[config.mk]
export PLATFORM = ihp-sg13g2
export DESIGN_NAME = telemetry_framer
export DESIGN_NICKNAME = d
export VERILOG_FILES = /design/src/rtl/telemetry_framer.sv
export SDC_FILE = /design/constraint.sdc
export NUM_CORES = 1
export LEC_CHECK = 0
export ABC_AREA = 0
export BUFFER_PORTS_ARGS = -buffer_cell sg13g2_buf_1
export CAP_MARGIN = 25
export CORE_UTILIZATION = 56
export CTS_CLUSTER_SIZE = 7
export DETAILED_ROUTE_END_ITERATION = 10
export PLACE_DENSITY_LB_ADDON = 0.3
export SYNTH_ARGS = -nofsm -noshare
export SYNTH_HDL_FRONTEND = slang
export SYNTH_SLANG_ARGS = --single-unit
[constraint.sdc]
create_clock -name clk -period 1.7 [get_ports clk]
set_input_delay 0.17 -clock clk [delete_from_list [all_inputs] [get_ports clk]]
set_output_delay 0.17 -clock clk [all_outputs]
set_load 0.005 [all_outputs]
[src/rtl/telemetry_framer.sv]
// Snapshots roll/pitch/yaw on a strobe and serialises them as a byte frame over valid/ready.
// Define TELEM_CRC8_EN to append a CRC-8 (poly 0x07) byte over the six payload bytes.
module telemetry_framer #(
    parameter logic [7:0]  HEADER0 = 8'hDE,
    parameter logic [7:0]  HEADER1 = 8'hAD,
    parameter int unsigned DROP_W  = 8
) (
    input  logic              clk,
    input  logic              rst_n,
    input  logic              frame_valid,
    input  logic [15:0]       roll_in,
    input  logic [15:0]       pitch_in,
    input  logic [15:0]       yaw_in,
    output logic [7:0]        byte_data,
    output logic              byte_valid,
    input  logic              byte_ready,
    output logic              busy,
    output logic              frame_done,
    output logic [DROP_W-1:0] drop_count
);

`ifdef TELEM_CRC8_EN
    localparam int unsigned NBYTES = 9;
`else
    localparam int unsigned NBYTES = 8;
`endif
    localparam int unsigned     IDX_W    = 4;
    localparam logic [IDX_W-1:0] LAST_IDX = IDX_W'(NBYTES - 1);

    typedef enum logic {ST_IDLE, ST_SEND} state_e;

    typedef struct packed {
        logic [15:0] roll;
        logic [15:0] pitch;
        logic [15:0] yaw;
    } sample_t;

    state_e            state_q;
    sample_t           act_q;
    sample_t           pend_q;
    logic              pend_valid_q;
    logic [IDX_W-1:0]  idx_q;
    logic [7:0]        byte_data_q;
    logic              byte_valid_q;
    logic              busy_q;
    logic              frame_done_q;
    logic [DROP_W-1:0] drop_q;

    sample_t           sample_c;
    logic              xfer_c;
    logic              last_xfer_c;
    logic [IDX_W-1:0]  idx_inc_c;
    logic [7:0]        next_byte_c;

    // Header and big-endian payload bytes for a given frame position.
    function automatic logic [7:0] frame_byte(input sample_t s, input logic [IDX_W-1:0] idx);
        case (idx)
            IDX_W'(0): frame_byte = HEADER0;
            IDX_W'(1): frame_byte = HEADER1;
            IDX_W'(2): frame_byte = s.roll[15:8];
            IDX_W'(3): frame_byte = s.roll[7:0];
            IDX_W'(4): frame_byte = s.pitch[15:8];
            IDX_W'(5): frame_byte = s.pitch[7:0];
            IDX_W'(6): frame_byte = s.yaw[15:8];
            IDX_W'(7): frame_byte = s.yaw[7:0];
            default:   frame_byte = 8'h00;
        endcase
    endfunction

    assign sample_c    = {roll_in, pitch_in, yaw_in};
    assign xfer_c      = byte_valid_q & byte_ready;
    assign last_xfer_c = xfer_c & (idx_q == LAST_IDX);
    assign idx_inc_c   = idx_q + IDX_W'(1);

`ifdef TELEM_CRC8_EN
    logic [7:0] crc_q;
    logic [7:0] crc_next_c;

    function automatic logic [7:0] crc8_step(input logic [7:0] crc, input logic [7:0] data);
        logic [7:0] x;
        x = crc ^ data;
        for (int i = 0; i < 8; i++) begin
            x = x[7] ? ((x << 1) ^ 8'h07) : (x << 1);
        end
        crc8_step = x;
    endfunction

    // The CRC byte must already include the last payload byte being accepted now.
    assign crc_next_c  = crc8_step(crc_q, byte_data_q);
    assign next_byte_c = (idx_inc_c == LAST_IDX) ? crc_next_c : frame_byte(act_q, idx_inc_c);

    always_ff @(posedge clk or negedge rst_n) begin
        if (!rst_n) begin
            crc_q <= 8'h00;
        end else if ((state_q == ST_IDLE) || last_xfer_c) begin
            crc_q <= 8'h00;
        end else if (xfer_c && (idx_q >= IDX_W'(2))) begin
            crc_q <= crc_next_c;
        end
    end
`else
    assign next_byte_c = frame_byte(act_q, idx_inc_c);
`endif

    // Frame sequencer: active/pending buffers, byte index and all registered outputs.
    always_ff @(posedge clk or negedge rst_n) begin
        if (!rst_n) begin
            state_q      <= ST_IDLE;
            act_q        <= '0;
            pend_q       <= '0;
            pend_valid_q <= 1'b0;
            idx_q        <= '0;
            byte_data_q  <= 8'h00;
            byte_valid_q <= 1'b0;
            busy_q       <= 1'b0;
            frame_done_q <= 1'b0;
            drop_q       <= '0;
        end else begin
            frame_done_q <= 1'b0;
            case (state_q)
                ST_IDLE: begin
                    if (frame_valid) begin
                        act_q        <= sample_c;
                        idx_q        <= '0;
                        byte_data_q  <= HEADER0;
                        byte_valid_q <= 1'b1;
                        busy_q       <= 1'b1;
                        state_q      <= ST_SEND;
                    end
                end
                ST_SEND: begin
                    if (last_xfer_c) begin
                        frame_done_q <= 1'b1;
                        idx_q        <= '0;
                        byte_data_q  <= HEADER0;
                        if (pend_valid_q) begin
                            // Pending frame goes out back-to-back; a coincident strobe refills pending.
                            act_q        <= pend_q;
                            pend_valid_q <= frame_valid;
                            if (frame_valid) begin
                                pend_q <= sample_c;
                            end
                        end else if (frame_valid) begin
                            act_q <= sample_c;
                        end else begin
                            state_q      <= ST_IDLE;
                            byte_valid_q <= 1'b0;
                            busy_q       <= 1'b0;
                        end
                    end else begin
                        if (xfer_c) begin
                            idx_q       <= idx_inc_c;
                            byte_data_q <= next_byte_c;
                        end
                        if (frame_valid) begin
                            pend_q       <= sample_c;
                            pend_valid_q <= 1'b1;
                            if (pend_valid_q && (drop_q != '1)) begin
                                drop_q <= drop_q + DROP_W'(1);
                            end
                        end
                    end
                end
                default: state_q <= ST_IDLE;
            endcase
        end
    end

    assign byte_data  = byte_data_q;
    assign byte_valid = byte_valid_q;
    assign busy       = busy_q;
    assign frame_done = frame_done_q;
    assign drop_count = drop_q;

endmodule
==> key figures, run 1 <==
Status
  • Outcome: complete, but fails checks
  • Failing checks: max-fanout violations

STA
  • Least-Margin Pin Slew: 0.268 ns
  • RSZ-0062 raised after global routing: no
  • Setup Skew: 0.00921 ns
  • Period utilisation layout: 0.859
  • Max-slew violations: 0
  • Max_slew headroom: 0.893
  • # setup viols final: 0
  • Final min period: 1.46 ns
  • F_max: 684 MHz
  • Sum Neg Setup Slack: 0 ns
  • Pins over their fanout limit: 1
  • Hold Violations, Final: 0

Synthesis
  • Area leader, netlist: dfrbpq_1
  • Syn_nets: 611
  • Post-synthesis simple-gate area fraction: 0.147
  • Post-synthesis register bit count: 120
  • Compound-Gate Fraction of Synth Area: 0.133
  • Largest family of logic cells by synthesized area: simple AND/OR/NAND/NOR gates
  • Xor-xnor portion of the synthesized cell area: 0.00956
  • Yosys synthesis warning count: 1
  • Cell variety after synth: 31
  • Syn Area/Cell: 19.0 um^2
  • Main synth FF type: dfrbpq_1
  • Synth area leaders: dfrbpq_1 (55%), mux2_1 (9.9%), a21oi_1 (8.5%)
  • Netlist Area Pre-Place: 10600 um^2
  • Cell count after synthesis: 559
  • Synth top area share: 0.553
  • Register area share after synthesis: 0.553
  • Most frequent cell after synthesis: dfrbpq_1
  • Multiplexer area fraction after synthesis: 0.0990
  • Commonest cells in the netlist: dfrbpq_1 (120), a21oi_1 (100), nor2_1 (59)

Placed design
  • Dpl hpwl: 15.5 mm
  • Port bufs: 70
  • GP Congestion: 0.520
  • Dpl cells: 670

Route
  • Routed Antenna Nets: 0
  • TritonRoute pass-1 iters: 4
  • Starting DRT DRC Count: 297
  • Metal4 WL: 723 um
  • Vias per cell: 6.34
  • Number of remaining DRC errors: 0
  • DR WL Metal3: 9.05 mm
  • Vias post-DR: 4914
  • Routed wire per std cell: 27.2 um
  • Final wirelength: 21.1 mm
  • Metal2 WL: 11.3 mm

Critical path
  • Crit end category: flip-flop
  • Data arrival, critical path: 1.77 ns
  • CP Launch Type: flip-flop
  • Crit path max fanout: 8
  • Required time of the worst setup path: 2.00 ns
  • Crit path kind: reg2reg

Power and ir drop
  • Pleak: 451 nW
  • Peak supply drop: 12500 uV
  • P_int: 7.17 mW
  • Sequential share of power: 0.577
  • Sw Share: 0.228
  • Proportion of power drawn by combinational gates: 0.180
  • Switching pwr: 2.12 mW
  • Power density cells: 714 nW/um^2
  • Clock Power Share: 0.243

Clocking
  • Clock Sinks: 120
  • Clock buffer depth: 3
  • CTS Buf Count: 49
  • Root buffer cell: buf_4
  • Clock latency on the worst-skew pair: 0.43 ns
  • CTS tree: built
  • CTS clk-pin slew, worst paths: 0.04 ns
  • H-tree depth: 5

Final layout
  • Register area: 5880 um^2
  • Area occupied by multi-input gates: 4130 um^2
  • Fillers: 825
  • Synth-to-layout area growth: 22.4%
  • Layout cell share with drive strength beyond 1: 0.0813
  • Final Net Count: 821
  • Antenna cells: 0
  • Final non-filler cell total: 775

GRT
  • Vias in the first global route: 5177
  • First-pass GRT wire length: 33.9 mm
  • Global route overflow: 0
  • Initial antenna violation count: 0
  • Largest net degree at the start of global routing: 17
  • GRT Overall Usage: 0.0971

Die
  • Initial Util: 0.569
  • Core Rows: 36
  • Die ar.: 29900 um^2
  • Die width: 173 um
  • I/O pins: 71
  • Core area: 18700 um^2
  • Die H: 173 um
  • # Taps: 0

Min path
  • Worst min path class: in2reg

Flow run
  • Max Cap Viol: 0
==> repair_timing <==
action                                 4_1_cts  5_1_grt
gates resized for setup                      0        0
endpoints found under the hold margin       49        0
hold buffers                                48        0
setup buffers                                0        0
==> routing by layer <==
metal   part of all wire  track usage  vias up
Metal2              0.54        0.254     2277
Metal5           0.00033            0        -
Metal4             0.034      0.00210        2
Metal1                 -            -     2500
Metal3              0.43        0.146      135
==> worst paths after layout <==
check | from | cells past startpoint | slack [ns] | to
setup / recovery | idx_q[2] | 8 | 0.24 | act_q[44]
hold / removal | frame_valid | 3 | 0.03 | busy
setup reg to reg | idx_q[2] | 8 | 0.24 | act_q[44]
hold reg to reg | byte_data[1] | 2 | 0.30 | byte_data[1]
max in group asynchronous | rst_n | 4 | 1.05 | act_q[19]
min in group asynchronous | rst_n | 1 | 0.05 | act_q[47]
==> power groups by stage <==
stage	sequential (mW)	combinational (mW)	clock, mW
after floorplan	5.22	1.15	0
after global placement	5.37	1.53	0
after detailed placement	5.39	1.58	0
after CTS	5.36	1.66	2.27
after global routing	5.44	1.85	2.42
final	5.36	1.67	2.26
==> stage by stage <==
step                      setup WS [ns]  utilization  power (mW)  area [um^2]  hold slack [ns]
after global placement            0.342        0.607        6.90        11300            0.281
after global routing              0.138        0.697        9.71        13000           0.0185
after CTS                         0.284        0.697        9.29        13000           0.0184
final                             0.239        0.697        9.29        13000           0.0305
after floorplan                   0.468            -        6.37        10600            0.267
after detailed placement          0.300        0.607        6.98        11300            0.288
==> area by class of cell <==
cell class,count,area share
Sequential cell,120,0.452
Multi-Input combinational cell,372,0.317
Timing Repair Buffer,210,0.155
Clock buffer,49,0.0658
Inverter,16,0.00669
Clock inverter,8,0.00335
==> flip-flops by register name, indices dropped and copies added, names as in the netlist <==
register / cells
idx_q: 4
byte_data: 8
pend_q: 48
frame_done: 1
state_q: 1
busy: 1
act_q: 48
drop_count: 8
pend_valid_q: 1
==> worst max-delay path: stages, from the launching register on <==
cell      delay, ns
dfrbpq_1       0.24
nor2b_2        0.16
nand4_1        0.19
a22oi_1        0.22
buf_8          0.13
buf_4          0.11
buf_1          0.16
nor2_1         0.06
a21oi_1        0.08
==> placed cells by master, fill, tap and decap left out, drive strengths merged, types with 13 or more instances in the layout <==
cell type / synthesis / routed
and3: 51 / 51
dlygate4sd3: 0 / 48
o21ai: 17 / 17
a22oi: 13 / 13
mux2: 58 / 58
dfrbpq: 120 / 120
nor2: 60 / 60
buf: 51 / 211
inv: 16 / 24
a21oi: 100 / 100
==> logic make-up (layout without fill, tap and decap cells) <==
logic type / Yosys count / after routing
buffers and inverters: 67 / 283
DFF: 120 / 120
muxes: 58 / 58
and+or+nand+nor: 162 / 162
AOI/OAI and AO/OA: 145 / 145
xor gates and xnor gates: 7 / 7
(Power assumes the default switching activity.)
==> run 2, diff against run 1 <==
==> constraint.sdc (replaced) <==
create_clock -name clk -period 1.7 [get_ports clk]
set_input_delay 0.085 -clock clk [delete_from_list [all_inputs] [get_ports clk]]
set_output_delay 0.085 -clock clk [all_outputs]
set_load 0.005 [all_outputs]
==> key figures, run 2 (same netlist as run 1, synthesis figures left out) <==
Critical path
  • Crit path buffers/inverters: 1
  • Crit end category: flip-flop
  • Crit. path cell count: 6
  • CP delay by family, top: simple AND/OR/NAND/NOR gates
  • Data arrival, critical path: 1.84 ns
  • Critical-path cell list: and2_1 -> nand4_1 -> o21ai_1 -> nor2_2 -> buf_1 -> mux2_1
  • Crit path max fanout: 8
  • Slowest stage delay, CP: 0.22 ns
  • CP Launch Type: flip-flop
  • Slowest CP cell: dfrbpq_1
  • Required time of the worst setup path: 2.00 ns
  • Crit path kind: reg2reg
  • R2R depth: 6

Die
  • Initial Util: 0.569
  • Die H: 173 um
  • I/O pins: 71
  • Core area: 18700 um^2
  • Core Rows: 36
  • Die ar.: 29900 um^2
  • Die width: 173 um
  • # Taps: 0

Power and ir drop
  • Pleak: 451 nW
  • Power density cells: 715 nW/um^2
  • Peak supply drop: 24800 uV

STA
  • Hold slack: 0.0489 ns
  • PnR worst setup slack: 0.167 ns
  • # setup viols final: 0
  • Sum Neg Setup Slack: 0 ns
  • RSZ-0062 raised after global routing: no
  • Setup Skew: 0.00720 ns
  • Max-slew violations: 0
  • Hold Violations, Final: 0
  • F_max: 652 MHz
  • Max_slew headroom: 0.886
  • Least-Margin Pin Slew: 0.286 ns
  • Pins over their fanout limit: 1
  • Period utilisation layout: 0.902
  • Final min period: 1.53 ns

Final layout
  • Antenna cells: 0
  • Most common cell after layout, fill and taps aside: buf_1
  • Synth-to-layout area growth: 22.0%
  • Layout cell share with drive strength beyond 1: 0.0793
  • Final non-filler cell total: 769
  • Final Net Count: 815
  • Largest regs: act_q: 48 flops, pend_q: 48 flops
  • Most frequent cells in the layout: buf_1 (147), dfrbpq_1 (120), a21oi_1 (100)
  • Fillers: 842

Route
  • Number of remaining DRC errors: 0
  • DR top layer: Metal5
  • Vias per cell: 6.39
  • Routed Antenna Nets: 0
  • Metal2 WL: 10.7 mm
  • TritonRoute pass-1 iters: 5
  • Metal4 WL: 712 um
  • Vias post-DR: 4915
  • DR WL Metal3: 9.09 mm
  • Routed wire per std cell: 26.7 um
  • Final wirelength: 20.5 mm
  • Starting DRT DRC Count: 273

Clocking
  • H-tree depth: 5
  • Clock latency on the worst-skew pair: 0.43 ns
  • Clock Sinks: 120
  • CTS Buf Count: 49
  • Clock buffer depth: 3
  • Resize count post-CTS: 0
  • Root buffer cell: buf_4
  • CTS tree: built
  • CTS clk-pin slew, worst paths: 0.04 ns

GRT
  • Vias in the first global route: 5226
  • Largest net degree at the start of global routing: 17
  • First-pass GRT wire length: 33.5 mm
  • GRT Overall Usage: 0.0955
  • Initial antenna violation count: 0
  • Global route overflow: 0

Placed design
  • GP Congestion: 0.548
  • Dpl cells: 663
  • Port bufs: 70
  • Dpl hpwl: 15.1 mm
  • DP Worst Slack: 0.235 ns

Min path
  • Worst min path class: in2reg
  • Hold Crit Depth: 3

Flow run
  • Max Cap Viol: 0

Status
  • Failing checks: max-fanout violations
  • Outcome: complete, but fails checks
## run 2: worst paths after layout
check	start	endpoint	slack, ns
max	busy	pend_q[13]	0.17
min	frame_valid	drop_count[0]	0.05
max reg2reg	busy	pend_q[13]	0.17
min in group asynchronous	rst_n	pend_q[31]	0.37
max in group asynchronous	rst_n	byte_data[7]	0.78
min reg2reg	drop_count[3]	drop_count[3]	0.30
## run 2: area by class of cell
class,count,area (um^2),area share
sequential,120,5880,0.453
multi-input combinational,372,4130,0.318
timing repair buffer,204,1980,0.152
clock buffer,49,856,0.0660
inverter,16,87.1,0.00671
clock inverter,8,43.5,0.00336
## run 2: what timing repair did
| item | in CTS | in global routing |
|---|---|---|
| setup buffers | 0 | 0 |
| hold buffers | 49 | 0 |
| endpoints found under the hold margin | 98 | 0 |
## run 2: tightest hold or removal path: cells and delay by family
family                 cells  cell delay [ns]
XOR/XNOR                   1             0.06
buffers and inverters      1             0.14
AND/OR/NAND/NOR            1             0.16
## run 2: stage by stage
stage                util  total power, mW  area, um^2
finish              0.694             9.28       13000
global route        0.694             9.72       13000
CTS                 0.694             9.29       13000
detailed placement  0.603             6.96       11300
global placement    0.603             6.90       11300
floorplan               -             6.37       10600
## run 2: routing by layer
metal   up-vias  track usage
Metal1     2492            -
Metal2     2308        0.245
Metal3      113        0.146
Metal4        2      0.00286
Metal5        -            0
## run 2: where the power goes
group | switching, mW | internal (mW) | total (mW)
Clock | 0.857 | 1.41 | 2.27
Sequential | 0.392 | 4.96 | 5.35
Combinational | 0.863 | 0.803 | 1.67
Total | 2.11 | 7.17 | 9.28
==> run 3, diff against run 2 <==
--- a/config.mk
+++ b/config.mk
@@ -8,10 +8,10 @@
 export ABC_AREA = 0
 export BUFFER_PORTS_ARGS = -buffer_cell sg13g2_buf_1
 export CAP_MARGIN = 25
-export CORE_UTILIZATION = 56
+export CORE_UTILIZATION = 45
 export CTS_CLUSTER_SIZE = 7
 export DETAILED_ROUTE_END_ITERATION = 10
-export PLACE_DENSITY_LB_ADDON = 0.3
+export PLACE_DENSITY = 0.64
 export SYNTH_ARGS = -nofsm -noshare
 export SYNTH_HDL_FRONTEND = slang
 export SYNTH_SLANG_ARGS = --single-unit
==> key figures, run 3 (same netlist as run 1, synthesis figures left out) <==
Final layout
  • Most common cell after layout, fill and taps aside: buf_1
  • Fillers: 1175
  • Largest regs: act_q: 48 flops, pend_q: 48 flops
  • Synth-to-layout area growth: 27.7%
  • Final Net Count: 812
  • Antenna cells: 0
  • Register area: 5880 um^2
  • Most frequent cells in the layout: buf_1 (141), dfrbpq_1 (120), a21oi_1 (100)
  • Area occupied by multi-input gates: 4130 um^2
  • Post-route design area: 13600 um^2
  • Layout cell share with drive strength beyond 1: 0.0849

Critical path
  • Critical-path cell list: nor2b_2 -> nand4_1 -> o21ai_1 -> nor2_2 -> buf_4 -> buf_2 -> mux2_1
  • Data arrival, critical path: 1.73 ns
  • CP delay by family, top: simple AND/OR/NAND/NOR gates
  • Setup crit end: pend_q[24]
  • R2R depth: 7
  • Crit path kind: reg2reg
  • Required time of the worst setup path: 1.95 ns
  • Slowest stage delay, CP: 0.24 ns
  • R2R setup slack: 0.22 ns
  • Crit path buffers/inverters: 2
  • Slowest CP cell: dfrbpq_1
  • FF-to-FF Start: idx_q[2]
  • Worst reg2reg endpoint: pend_q[24]
  • Crit path max fanout: 8
  • CP startpoint: idx_q[2]
  • Crit end category: flip-flop
  • CP Launch Type: flip-flop
  • Crit. path cell count: 7

Power and ir drop
  • Pleak: 709 nW
  • Power density cells: 805 nW/um^2
  • Peak supply drop: 4750 uV

GRT
  • Top Usage Layer GRT: Metal2
  • Initial antenna violation count: 0
  • Global route overflow: 0
  • Metal3 layer usage reported by global route: 0.132
  • First-pass GRT wire length: 34.3 mm
  • Largest net degree at the start of global routing: 17
  • Metal2 GRT Util: 0.212
  • Metal4 Resource Use GR: 0
  • GRT Overall Usage: 0.0837
  • Vias in the first global route: 5109

Route
  • Vias per cell: 6.37
  • TritonRoute pass-1 iters: 4
  • Routed wire per std cell: 28.0 um
  • Starting DRT DRC Count: 263
  • Final wirelength: 21.4 mm
  • Vias post-DR: 4876
  • Number of remaining DRC errors: 0
  • Routed Antenna Nets: 0

Flow run
  • Max Cap Viol: 0

Die
  • Core Rows: 40
  • # Taps: 0
  • Die ar.: 35600 um^2
  • Initial Util: 0.459
  • I/O pins: 71
  • Die width: 189 um
  • Die H: 189 um
  • Core area: 23200 um^2

Status
  • Outcome: complete, but fails checks
  • Failing checks: max-fanout violations

STA
  • F_max: 676 MHz
  • Hold slack: 0.0483 ns
  • Hold Violations, Final: 0
  • Final min period: 1.48 ns
  • Sum Neg Setup Slack: 0 ns
  • Pins over their fanout limit: 1
  • Period utilisation layout: 0.871
  • # setup viols final: 0
  • Max_slew headroom: 0.897
  • RSZ-0062 raised after global routing: no
  • Max-slew violations: 0
  • Setup Skew: 0.00651 ns
  • Least-Margin Pin Slew: 0.258 ns

Clocking
  • CTS clk-pin slew, worst paths: 0.03 ns
  • Root buffer cell: buf_8
  • CTS Buf Count: 49
  • # Post-CTS Setup Buffers: 0
  • Resize count post-CTS: 0
  • Clock Sinks: 120
  • H-tree depth: 5
  • Clock latency on the worst-skew pair: 0.37 ns
  • Clock buffer depth: 3
  • CTS tree: built

Placed design
  • Dpl hpwl: 15.8 mm
  • Port bufs: 70
  • Placed Instance Area: 11200 um^2
  • GP Congestion: 0.494

Min path
  • Worst min path class: in2reg
[run 3: how the worst min path moves through the flow]
stage	startpoint	cells past startpoint	to
after floorplan	rst_n	0	act_q[0]
after global placement	drop_count[3]	1	drop_count[3]
after detailed placement	pitch_in[2]	2	pend_q[18]
after CTS	frame_valid	3	busy
after global routing	frame_valid	3	busy
final	frame_valid	3	busy
[run 3: where the power goes]
part / total, mW / switching, mW / internal [mW]
logic: 1.66 / 0.861 / 0.797
registers: 5.38 / 0.416 / 4.97
clock network: 3.89 / 1.09 / 2.80
[run 3: tightest hold or removal path: stages]
cell and delay, ns:
buf_1 0.13, nor2_1 0.09, a21oi_1 0.07
[run 3: final cells by class]
type,count,share of cell area
sequential,120,0.433
timing repair buffer,201,0.143
multi-input combinational,372,0.304
clock inverter,8,0.00321
inverter,16,0.00641
clock buffer,49,0.111
[run 3: metal layers]
layer,wire length (um),up-vias
Metal5,5,-
Metal4,614,4
Metal3,9670,102
Metal2,11100,2281
Metal1,-,2489
[run 3: stage by stage]
stage           util  setup slack, ns  std cells  total power, mW
4_1_cts        0.587            0.221        766             10.9
6_report       0.587            0.220        766             10.9
3_5_place_dp   0.486            0.241        661             6.97
3_3_place_gp   0.486            0.284        661             6.91
5_1_grt        0.587           0.0537        766             11.4
2_1_floorplan      -            0.468        559             6.37
[run 3: what timing repair did]
| item | 4_1_cts | 5_1_grt |
|---|---|---|
| endpoints found under the hold margin | 63 | 0 |
| endpoints found under the setup margin | 0 | 0 |
| hold buffers | 48 | 0 |
